File: src/rtl/comp_1bit_nor_unit_if.sv
// comp_1bit_nor_unit_if: sample/result bundle for the 1-bit NOR comparator.
//   a, b       compare operands
//   in_valid   sample strobe
//   cnt_clr    synchronous clear of the outcome counters
//   l, e, g    registered one-hot less/equal/greater flags
//   out_valid  one-cycle strobe after each accepted sample
//   cnt_l/e/g  saturating outcome counters, CNT_W bits each
// The master modport drives the samples. The slave modport is the comparator.
interface comp_1bit_nor_unit_if #(
  parameter int unsigned CNT_W = 8
) ();
  logic             a;
  logic             b;
  logic             in_valid;
  logic             cnt_clr;
  logic             l;
  logic             e;
  logic             g;
  logic             out_valid;
  logic [CNT_W-1:0] cnt_l;
  logic [CNT_W-1:0] cnt_e;
  logic [CNT_W-1:0] cnt_g;

  modport master (
    output a, b, in_valid, cnt_clr,
    input  l, e, g, out_valid, cnt_l, cnt_e, cnt_g
  );

  modport slave (
    input  a, b, in_valid, cnt_clr,
    output l, e, g, out_valid, cnt_l, cnt_e, cnt_g
  );
endinterface

File: src/rtl/comp_1bit_nor_unit.sv
// comp_1bit_nor_unit: registered 1-bit magnitude comparator.
// The compare core is built only from 2-input NOR primitives.
//   clk    rising-edge clock
//   rst_n  asynchronous active-low reset
//   bus    comp_1bit_nor_unit_if.slave
//          inputs:  a, b, in_valid, cnt_clr
//          outputs: l, e, g, out_valid, cnt_l, cnt_e, cnt_g
// An accepted sample loads the flags and bumps the matching counter one cycle
// later. Counters saturate at all-ones. cnt_clr takes priority over an increment.
module comp_1bit_nor_unit #(
  parameter int unsigned CNT_W = 8
) (
  input  logic                 clk,
  input  logic                 rst_n,
  comp_1bit_nor_unit_if.slave  bus
);

  // NOR-only compare core
  logic nb, na, lt, gt, eq;

  nor u_nor_nb (nb, bus.b, bus.b);
  nor u_nor_na (na, bus.a, bus.a);
  nor u_nor_lt (lt, bus.a, nb);   // ~a & b
  nor u_nor_gt (gt, na, bus.b);   //  a & ~b
  nor u_nor_eq (eq, lt, gt);

  logic             l_q, e_q, g_q, out_valid_q;
  logic             l_d, e_d, g_d, out_valid_d;
  logic [CNT_W-1:0] cnt_l_q, cnt_e_q, cnt_g_q;
  logic [CNT_W-1:0] cnt_l_d, cnt_e_d, cnt_g_d;

  always_comb begin
    l_d         = l_q;
    e_d         = e_q;
    g_d         = g_q;
    out_valid_d = bus.in_valid;
    if (bus.in_valid) begin
      l_d = lt;
      e_d = eq;
      g_d = gt;
    end
  end

  always_comb begin
    cnt_l_d = cnt_l_q;
    cnt_e_d = cnt_e_q;
    cnt_g_d = cnt_g_q;
    if (bus.cnt_clr) begin
      cnt_l_d = '0;
      cnt_e_d = '0;
      cnt_g_d = '0;
    end else if (bus.in_valid) begin
      // At most one of lt/eq/gt is high, so at most one counter moves.
      if (lt && (cnt_l_q != '1)) cnt_l_d = cnt_l_q + 1'b1;
      if (eq && (cnt_e_q != '1)) cnt_e_d = cnt_e_q + 1'b1;
      if (gt && (cnt_g_q != '1)) cnt_g_d = cnt_g_q + 1'b1;
    end
  end

  always_ff @(posedge clk or negedge rst_n) begin
    if (!rst_n) begin
      l_q         <= 1'b0;
      e_q         <= 1'b0;
      g_q         <= 1'b0;
      out_valid_q <= 1'b0;
      cnt_l_q     <= '0;
      cnt_e_q     <= '0;
      cnt_g_q     <= '0;
    end else begin
      l_q         <= l_d;
      e_q         <= e_d;
      g_q         <= g_d;
      out_valid_q <= out_valid_d;
      cnt_l_q     <= cnt_l_d;
      cnt_e_q     <= cnt_e_d;
      cnt_g_q     <= cnt_g_d;
    end
  end

  assign bus.l         = l_q;
  assign bus.e         = e_q;
  assign bus.g         = g_q;
  assign bus.out_valid = out_valid_q;
  assign bus.cnt_l     = cnt_l_q;
  assign bus.cnt_e     = cnt_e_q;
  assign bus.cnt_g     = cnt_g_q;

endmodule

File: src/flat_wrapper.sv
// flat-port wrapper written by rule: the top's interface ports become plain ports
module comp_1bit_nor_unit_flat 
#(
  parameter int unsigned CNT_W = 8
)
  (clk, rst_n, bus_a, bus_b, bus_in_valid, bus_cnt_clr, bus_l, bus_e, bus_g, bus_out_valid, bus_cnt_l, bus_cnt_e, bus_cnt_g);
  comp_1bit_nor_unit_if #(.CNT_W(CNT_W)) bus_i ();
  input  logic clk;
  input  logic rst_n;
  input wire logic [$bits(bus_i.a)-1:0] bus_a;
  input wire logic [$bits(bus_i.b)-1:0] bus_b;
  input wire logic [$bits(bus_i.in_valid)-1:0] bus_in_valid;
  input wire logic [$bits(bus_i.cnt_clr)-1:0] bus_cnt_clr;
  output wire logic [$bits(bus_i.l)-1:0] bus_l;
  output wire logic [$bits(bus_i.e)-1:0] bus_e;
  output wire logic [$bits(bus_i.g)-1:0] bus_g;
  output wire logic [$bits(bus_i.out_valid)-1:0] bus_out_valid;
  output wire logic [$bits(bus_i.cnt_l)-1:0] bus_cnt_l;
  output wire logic [$bits(bus_i.cnt_e)-1:0] bus_cnt_e;
  output wire logic [$bits(bus_i.cnt_g)-1:0] bus_cnt_g;
  assign bus_i.a = bus_a;
  assign bus_i.b = bus_b;
  assign bus_i.in_valid = bus_in_valid;
  assign bus_i.cnt_clr = bus_cnt_clr;
  assign bus_l = bus_i.l;
  assign bus_e = bus_i.e;
  assign bus_g = bus_i.g;
  assign bus_out_valid = bus_i.out_valid;
  assign bus_cnt_l = bus_i.cnt_l;
  assign bus_cnt_e = bus_i.cnt_e;
  assign bus_cnt_g = bus_i.cnt_g;
  comp_1bit_nor_unit #(.CNT_W(CNT_W)) u_core (.clk(clk), .rst_n(rst_n), .bus(bus_i));
endmodule
File: config.mk
export PLATFORM = asap7
export DESIGN_NAME = comp_1bit_nor_unit_flat
export DESIGN_NICKNAME = d
export VERILOG_FILES = /design/src/rtl/comp_1bit_nor_unit_if.sv /design/src/rtl/comp_1bit_nor_unit.sv /design/src/flat_wrapper.sv
export SDC_FILE = /design/constraint.sdc
export NUM_CORES = 1
export LEC_CHECK = 0
export ABC_AREA = 1
export BUFFER_PORTS_ARGS = -buffer_cell BUFx2_ASAP7_75t_R
export CAP_MARGIN = 15
export CORE_MARGIN = 1.2
export CORE_UTILIZATION = 55
export CORNER = BC
export DETAILED_ROUTE_END_ITERATION = 8
export PLACE_DENSITY = 0.79
export RECOVER_POWER = 25
export SLEW_MARGIN = 30
export SYNTH_ARGS = -nofsm -noshare
export SYNTH_HDL_FRONTEND = slang
export SYNTH_SLANG_ARGS = --single-unit
File: constraint.sdc
# times in ps, capacitances in fF
create_clock -name clk -period 196 [get_ports clk]
set_clock_uncertainty 5 [all_clocks]
set_input_delay 49 -clock clk [delete_from_list [all_inputs] [get_ports clk]]
set_output_delay 49 -clock clk [all_outputs]
set_load 0.5 [all_outputs]
* Word level (Yosys, flattened, before mapping)
Index checks and enable logic that the tools add are counted.
** Operators by class
- $add $sub $neg :: 3
- Eq/ne operators :: 3
- Muxes and demuxes :: 9
- Bitwise logic cells :: 8
- Reduce and logical (&&, ||, !) cells :: 10
** Operator list (number)
- 8-bit 2-to-1 mux :: 9
- 8-bit by 1-bit adder with 8-bit output, second input constant :: 3
- 8-bit != test, second input constant :: 3
- 2-bit nonzero test :: 4
- 2-bit AND reduction :: 3
- 1-bit NOT :: 5
- 1-bit logical AND :: 3
- 1-bit bitwise OR :: 3
** Word-level totals
- Bits in registers :: 28
- Input port bits :: 6
- Output and inout port bits :: 28
- Word-level logic and storage cells :: 40

* Longest topological paths before layout
Gate-level depths: netlist of the first run.
- Depth after elaboration :: 9
- Mapped depth :: 7
- Mapped depth without buffers :: 7

* Worst setup path after synthesis of the first run
OpenSTA, ideal clock, no wires.
- Kind :: flip-flop to flip-flop
- Start :: register u_core.cnt_l_q[0], in the netlist u_core.bus.cnt_l[0]
- End :: register u_core.cnt_l_q[6], in the netlist u_core.bus.cnt_l[6]
- Setup time :: 15.0 ps
- Arrival time :: 160.8 ps
- Required time :: 176.0 ps
- Setup slack :: 15.2 ps
- Stages on the path, launching flop included :: 6
- Path buffers :: 0
- Period minus slack after synthesis :: 180.8 ps
- Cell sequence :: DFFASRHQNx1 -> NOR2x2 -> NAND2x2 -> OAI21x1 -> AND2x4 -> OAI21x1
** Between the ends
- Longest elaborated chain between the ends :: 4
- Elaborated cells on any way between the ends :: 8
- Classes of those cells :: add/sub: 1; eq/ne: 1; mux: 3; reduce/logical: 3
** RTL lines
- start: declaration :: line comp_1bit_nor_unit.sv:29 : logic [CNT_W-1:0] cnt_l_q, cnt_e_q, cnt_g_q;
- start signal: assignment :: line comp_1bit_nor_unit.sv:74 : cnt_l_q <= cnt_l_d;
- 8-bit by 1-bit adder with 8-bit output / 8-bit != test (equally long branches) :: line comp_1bit_nor_unit.sv:54 : if (lt && (cnt_l_q != '1)) cnt_l_d = cnt_l_q + 1'b1;
- 8-bit 2-to-1 mux / 1-bit logical AND (equally long branches) :: line comp_1bit_nor_unit.sv:54
- 8-bit 2-to-1 mux / 2-bit nonzero test (equally long branches)
- 8-bit 2-to-1 mux / 2-bit AND reduction (equally long branches)
Parallel ways exist; a longest one is shown, timed or not. The select of a mux whose other input is x is not followed.
A chain may end at the register's enable or synchronous reset.

* Final worst setup path of the first run
- Start :: register u_core.cnt_l_q[6], in the netlist u_core.bus.cnt_l[6]
- End :: output port bus_cnt_l[6]
** RTL lines
- end: declaration :: line flat_wrapper.sv:18 : output wire logic [$bits(bus_i.cnt_l)-1:0] bus_cnt_l;
No word-level cell between the ends.

==> results.cfg, run 1 <==
[drt]
via_count = 1819
routed_via_density = 5.63
ant_nets = 0
wire_per_inst_um = 1.35
firstDrtPassIters = 2
drt_iter0_drc = 14
drc = 0
routed_wl_um = 437

[logic_synthesis]
synth_area_leaders = DFFASRHQNx1 (40%), NAND2x1 (12%), OAI21x1 (7.9%)
synth.distinct_cells = 24
yosysWarnings = 1
synth_compound_area_frac = 0.164
syn_area_per_cell_um2 = 0.133
yosys.area.top_type_share = 0.399
synth_most_common_cell = INVx1
synth-xor-area-share = 0.0422
synth_ff_type = DFFASRHQNx1
ys_ff_latch = 28
yosys.area.top_type = DFFASRHQNx1
synthSimpleGateAreaFrac = 0.316
synthTopCellsByCount = INVx1 (37), NAND2x1 (35), DFFASRHQNx1 (28)
syn_inst = 200
synth_comb_area_leader = simple AND/OR/NAND/NOR gates
synth_area_um2 = 26.6
synth_fa_ha_area_frac = 0
yosysSeqAreaShare = 0.399
async_flop_share = 1.00

[cells_and_area]
num_antenna_cells = 0
syn_to_final_growth_pct = 23.8
multi_input_area_um2 = 13.9
stdcell_count = 323
fillers = 288
register_area_um2 = 10.6
nets = 280
fin_area_um2 = 32.9
drive_above_1_share = 0.271
final_util = 0.711

[run_status]
outcome = finished clean

[grt]
grt_pass1_wl_um = 762
grt-ovfl-total = 0
grt_max_degree = 29
grt_pass1_vias = 1793
grt_usage = 0.0659

[worst_setup_path]
crit_type = reg2out
arrival_ps = 134
cp_max_fo = 3
critPathLaunchType = flip-flop
worstSetupEndpointType = output port
critical_path_required_ps = 142

[timing]
setup_tns_ps = 0
maxSlewViolCount = 0
tightestPinTransition_ps = 89.5
finalSetupViolCount = 0
period_share = 0.959
hold_violations = 0
max_freq_ghz = 5.32
grt_setup_unrepaired = false
layout_min_cycle_time_ps = 188
slew_headroom = 0.720

[clock_tree]
cts_buffers = 3
hold_buffers = 0
h-tree-depth = 1
tritoncts = done
root_buffer = BUFx2
cts.sinks = 28
path_clk_slew_ps = 35
clockBufferDepth = 2
cts_resized = 0
cts_setup_buffers = 0
clkLatencyLatePin_ps = 38

[floorplan]
num_io_pins = 34
core_area_um2 = 46.3
die_y_um = 9.35
die_area_um2 = 87.5
core.rowCount = 25
initial_core_util = 0.574
die_x_um = 9.35

[run]
cap_violations = 0

[place]
dpl-instance-area_um2 = 32.5
dp.final_hpwl_um = 356
place.gp.congestion = 0.539
dp_cells = 319
io_buffers = 33

[power_and_ir_drop]
p_sw_w = 0.000111
power_leakage_nw = 15.7
p_sw_frac = 0.361
pwr-share-comb = 0.212
p_clk_frac = 0.355
ir_worst_vdd_uv = 3000
p_int_w = 0.000198
seqPwrFrac = 0.434
power_density_mw_per_mm2 = 9390

[worst_hold_path]
min-delay-path-class = in2async
## power groups by stage
stage	combinational, W	sequential [W]	clock [W]
after floorplan	0.0000441	0.000138	0
after global placement	0.0000652	0.000138	0
after detailed placement	0.0000656	0.000138	0
after CTS	0.0000657	0.000134	0.000111
after global routing	0.0000693	0.000134	0.000116
final	0.0000654	0.000134	0.000110
## through the flow
stage	setup slack, ps	power (W)	hold WS [ps]
floorplan	15.2	0.000183	27.1
global placement	19.9	0.000203	38.0
detailed placement	17.5	0.000204	38.0
CTS	7.15	0.000311	14.6
global route	1.32	0.000320	12.6
finish	8.13	0.000309	13.9
## worst max-delay path, stage by stage, from the launching register on
cell and delay (ps):
DFFASRHQNx1 50, BUFx3 20, INVx1 11, BUFx2 15
## kinds of logic after synthesis
group / after synthesis
AND/OR/NAND/NOR: 82
buffers and inverters: 43
AO/OA/AOI/OAI: 39
flip-flops: 28
XOR/XNOR: 7
other: 1
## layout make-up
| type | instances | area share |
|---|---|---|
| multi-input combinational | 128 | 0.422 |
| tie | 28 | 0.0372 |
| tap | 50 | 0.0443 |
| clock buffer | 4 | 0.0120 |
| sequential | 28 | 0.322 |
| timing repair buffer | 45 | 0.107 |
| inverter | 40 | 0.0549 |
## flip-flops by register name, summed over array words and instances, names as in the netlist
register              count
u_core.bus.cnt_e          8
u_core.bus.cnt_g          8
u_core.bus.cnt_l          8
u_core.bus.e              1
u_core.bus.g              1
u_core.bus.l              1
u_core.bus.out_valid      1
## worst paths after layout
check                               startpoint  slack [ps]              endpoint  cells after the start
min in group clk                  bus_in_valid          15  u_core.bus.out_valid                      2
hold reg to reg            u_core.bus.cnt_g[5]          38   u_core.bus.cnt_g[5]                      1
setup / recovery           u_core.bus.cnt_l[6]           8          bus_cnt_l[6]                      3
hold / removal                           rst_n          14   u_core.bus.cnt_l[1]                      1
setup reg to reg           u_core.bus.cnt_l[1]          10   u_core.bus.cnt_l[0]                      6
max in group asynchronous                rst_n         151   u_core.bus.cnt_g[4]                      1
## layout by cell type (no fill, tap or decap), drive strengths merged
cell and count:
BUF 49, INV 40, NAND2 36, DFFASRHQN 28, TIEHI 28, NOR2 26
OAI21 18, AOI21 13, NAND3 8, XOR2 6, NOR3 4, OA21 4
AO21 4, AND2 4, AND3 2, OR2 1, XNOR2 1, OR3 1
## per-layer routing
| layer | global-route usage | routed length, µm | up-vias |
|---|---|---|---|
| M2 | 0.144 | 177 | 988 |
| M5 | 0.0233 | 18 | 0 |
| M3 | 0.137 | 215 | 82 |
| M7 | 0 | 0 | - |
| M4 | 0.0145 | 26 | 22 |
| M1 | - | - | 727 |
| M6 | 0 | 0 | 0 |
Power figures use the tool's default switching activity.
==> run 2, diff against run 1 <==
==> constraint.sdc (replaced) <==
# times in ps, capacitances in fF
create_clock -name clk -period 196 [get_ports clk]
set_clock_uncertainty 5 [all_clocks]
set_input_delay 0 -clock clk [delete_from_list [all_inputs] [get_ports clk]]
set_output_delay 0 -clock clk [all_outputs]
set_load 0.5 [all_outputs]
==> results.cfg, run 2 (synthesized netlist as in run 1, its figures left out) <==
[worst_setup_path]
cp.depth = 6
cpMostUsedCell = OAI21x1
rrSetupSlack_ps = 15
critPathLaunchType = flip-flop
critPathMaxStageDelay_ps = 58
critical_path_required_ps = 219
cp_max_fo = 7
cp_cell_sequence = NOR2x2, NAND2x2, OAI21x1, BUFx3, OAI21x1, AOI21x1
cp_slowest_cell = DFFASRHQNx1
cp_top_family = flip-flops
crit_type = reg2reg
path_buf_inv = 1
r2r_cells = 6
worstSetupEndpointType = flip-flop
arrival_ps = 204

[place]
dp.final_hpwl_um = 354
place.gp.congestion = 0.554
io_buffers = 33
dp_cells = 316

[cells_and_area]
drive_above_1_share = 0.307
layout_commonest_cell = BUFx2
nets = 294
num_antenna_cells = 0
final_util = 0.729
syn_to_final_growth_pct = 26.9
stdcell_count = 337
final_cell_mix = BUFx2 (53), INVx1 (37), NAND2x1 (35)

[floorplan]
die_x_um = 9.35
initial_core_util = 0.574
die_area_um2 = 87.5
die_y_um = 9.35
core_area_um2 = 46.3
num_io_pins = 34
core.rowCount = 25

[drt]
routed_wl_um = 459
drc = 0
routed_via_density = 5.62
ant_nets = 0
wire_per_inst_um = 1.36
drt_iter0_drc = 52
via_count = 1895
firstDrtPassIters = 2

[clock_tree]
clkLatencyLatePin_ps = 39
cts_buffers = 3
h-tree-depth = 1
cts_setup_buffers = 0
cts.sinks = 28
path_clk_slew_ps = 34
tritoncts = done
root_buffer = BUFx2
clockBufferDepth = 2

[power_and_ir_drop]
ir_worst_vdd_uv = 3190
seqPwrFrac = 0.450
p_clk_frac = 0.308
p_int_w = 0.000182
pwr-share-comb = 0.242
p_sw_frac = 0.388
power_density_mw_per_mm2 = 8810
p_sw_w = 0.000115
power_leakage_nw = 16.0

[run]
cap_violations = 0

[grt]
grt_pass1_vias = 1857
grt_usage = 0.0693
grt_max_degree = 29
grt-ovfl-total = 0
grt_pass1_wl_um = 798

[timing]
max_freq_ghz = 5.52
maxSlewViolCount = 0
layout_min_cycle_time_ps = 181
slew_headroom = 0.696
hold_violations = 0
finalSetupViolCount = 0
tightestPinTransition_ps = 97.2
setup_tns_ps = 0
period_share = 0.924
grt_setup_unrepaired = false

[worst_hold_path]
min-delay-path-class = in2reg
min_path_cells = 5

[run_status]
outcome = finished clean
[run 2: repair_timing]
action / 4_1_cts / 5_1_grt
hold endpoints to repair: 43 / 0
hold buffers: 17 / 0
gates resized for setup: 0 / 0
[run 2: path summary, 6_finish.rpt]
path | start | end
max in group asynchronous | rst_n | u_core.bus.cnt_l[3]
min in group asynchronous | rst_n | u_core.bus.cnt_l[0]
hold / removal | bus_cnt_clr | u_core.bus.cnt_l[4]
hold reg to reg | u_core.bus.cnt_g[5] | u_core.bus.cnt_g[5]
setup reg to reg | u_core.bus.cnt_l[1] | u_core.bus.cnt_l[3]
setup / recovery | u_core.bus.cnt_l[1] | u_core.bus.cnt_l[3]
[run 2: metal layers]
metal	global-route usage	up-vias	routed length, µm
M1	-	755	-
M2	0.152	1028	174
M3	0.143	90	230
M4	0.0163	22	32
M5	0.0243	0	22
M6	0	0	0
M7	0	-	0
[run 2: metrics by stage]
| step | total power [W] | worst slack (ps) | hold slack (ps) | instance area (µm²) |
|---|---|---|---|---|
| floorplan | 0.000183 | 15.2 | -21.9 | 27.8 |
| global placement | 0.000202 | 20.4 | 1.61 | 32.2 |
| detailed placement | 0.000202 | 17.6 | 1.67 | 32.2 |
| CTS | 0.000298 | 14.2 | 2.45 | 33.7 |
| global route | 0.000309 | 6.39 | 0.960 | 33.7 |
| finish | 0.000297 | 14.9 | 4.59 | 33.7 |
[run 2: final cells by class]
cell class                 count  area (µm²)
multi-input combinational    128        13.9
fill                         268        12.6
sequential                    28        10.6
timing repair buffer          59        4.43
inverter                      40        1.81
tap                           50        1.46
tie                           28        1.22
clock buffer                   3       0.219
clock inverter                 1      0.0729
[run 2: worst register-to-register path, stage by stage (launching register included)]
cell         delay (ps)
DFFASRHQNx1          58
NOR2x2               16
NAND2x2              13
OAI21x1              31
BUFx3                26
OAI21x1              10
AOI21x1              12
[run 2: power by group through the flow]
stage	combinational (W)	sequential, W	clock [W]
5_1_grt	0.0000762	0.000134	0.0000988
2_1_floorplan	0.0000441	0.000138	0
3_3_place_gp	0.0000640	0.000138	0
4_1_cts	0.0000716	0.000134	0.0000932
6_report	0.0000719	0.000134	0.0000916
3_5_place_dp	0.0000641	0.000138	0
==> run 3, diff against run 2 <==
--- a/config.mk
+++ b/config.mk
@@ -9,12 +9,12 @@
 export BUFFER_PORTS_ARGS = -buffer_cell BUFx2_ASAP7_75t_R
 export CAP_MARGIN = 15
 export CORE_MARGIN = 1.2
-export CORE_UTILIZATION = 55
+export CORE_UTILIZATION = 45
 export CORNER = BC
 export DETAILED_ROUTE_END_ITERATION = 8
-export PLACE_DENSITY = 0.79
+export PLACE_DENSITY = 0.67
 export RECOVER_POWER = 25
-export SLEW_MARGIN = 30
+export SLEW_MARGIN = 20
 export SYNTH_ARGS = -nofsm -noshare
 export SYNTH_HDL_FRONTEND = slang
 export SYNTH_SLANG_ARGS = --single-unit
==> results.cfg, run 3 (synthesized netlist as in run 1, its figures left out) <==
[run_status]
outcome = finished clean

[timing]
max_freq_ghz = 5.29
slew_headroom = 0.724
period_share = 0.964
tightestPinTransition_ps = 88.2
finalSetupViolCount = 0
setup_tns_ps = 0
layout_min_cycle_time_ps = 189
grt_setup_unrepaired = false
hold_violations = 0
maxSlewViolCount = 0

[power_and_ir_drop]
power_leakage_nw = 16.1
ir_worst_vdd_uv = 3030
power_density_mw_per_mm2 = 8820

[clock_tree]
cts_buffers = 3
cts.sinks = 28
cts_setup_buffers = 0
path_clk_slew_ps = 38
hold_buffers = 18
h-tree-depth = 1
root_buffer = BUFx2
clkLatencyLatePin_ps = 39
clockBufferDepth = 2
cts_resized = 0
tritoncts = done

[worst_setup_path]
critPathLaunchType = flip-flop
crit_type = reg2reg
worstSetupEndpointType = flip-flop
cp_max_fo = 7
arrival_ps = 209
critical_path_required_ps = 216

[place]
dp_cells = 320
dp.final_hpwl_um = 355
place.gp.congestion = 0.538
io_buffers = 33

[floorplan]
die_area_um2 = 102
core.rowCount = 27
die_y_um = 10.1
die_x_um = 10.1
initial_core_util = 0.479
num_io_pins = 34
core_area_um2 = 55.5

[cells_and_area]
num_antenna_cells = 0
syn_to_final_growth_pct = 27.6
nets = 295
drive_above_1_share = 0.309
stdcell_count = 342
register_area_um2 = 10.6
fillers = 328
layout_commonest_cell = BUFx2
final_cell_mix = BUFx2 (54), INVx1 (37), NAND2x1 (35)
multi_input_area_um2 = 13.9

[drt]
dr_wl_m3_um = 234
wl_m2_um = 185
drt_iter0_drc = 28
wire_per_inst_um = 1.38
routed_wl_um = 473
firstDrtPassIters = 2
ant_nets = 0
routed_via_density = 5.45
via_count = 1864
routed.top_layer = M5
drc = 0
wl_m4_um = 40

[grt]
grt-ovfl-total = 0
grt_max_degree = 29
grt_usage = 0.0605
grt_pass1_vias = 1866
grt_pass1_wl_um = 802

[worst_hold_path]
min-delay-path-class = in2reg

[run]
cap_violations = 0
-- run 3: changes by cell type in the layout (fill, tap and decap cells not counted), sizes merged --
| cell | delta |
|---|---|
| BUF | +1 |
-- run 3: power by group --
| part | internal (W) | switching, W | total [W] |
|---|---|---|---|
| registers | 0.000130 | 0.00000390 | 0.000134 |
| logic | 0.0000283 | 0.0000438 | 0.0000721 |
| clock network | 0.0000243 | 0.0000693 | 0.0000936 |
-- run 3: final timing paths --
kind                            cells after the start             endpoint                 from  slack [ps]
max in group asynchronous                           5  u_core.bus.cnt_l[0]                rst_n         153
worst max-delay path                                6  u_core.bus.cnt_l[0]  u_core.bus.cnt_l[1]           7
worst min register to register                      1  u_core.bus.cnt_e[7]  u_core.bus.cnt_e[7]          39
worst max register to register                      6  u_core.bus.cnt_l[0]  u_core.bus.cnt_l[1]           7
worst min-delay path                                5  u_core.bus.cnt_l[3]          bus_cnt_clr           2
min in group asynchronous                           5         u_core.bus.g                rst_n          11
-- run 3: layout make-up --
type	instances	area share
Timing Repair Buffer	60	0.133
Clock buffer	3	0.00645
Sequential cell	28	0.313
Inverter	40	0.0533
Clock inverter	1	0.00215
Tap cell	54	0.0464
Tie cell	28	0.0361
Multi-Input combinational cell	128	0.410
-- run 3: metrics by stage --
step	util	setup WS [ps]	instance area [µm²]	hold WS, ps	total power, W
floorplan	-	15.2	27.8	-21.9	0.000183
global placement	0.582	19.5	32.3	1.67	0.000202
detailed placement	0.582	16.1	32.3	1.68	0.000202
CTS	0.611	7.67	33.9	1.77	0.000302
global route	0.611	1.13	33.9	2.25	0.000312
finish	0.611	6.97	33.9	2.41	0.000299
-- run 3: critical path: stages (launching register included) --
cell	delay (ps)
DFFASRHQNx1	59
NOR2x2	16
NAND2x2	13
OAI21x1	34
BUFx3	26
OAI21x1	9
AOI21x1	10
-- run 3: routing by layer --
metal	GRT usage	vias to the layer above
M5	0.0176	0
M6	0	0
M7	0	-
M4	0.0165	16
M2	0.131	1007
M1	-	757
M3	0.128	84
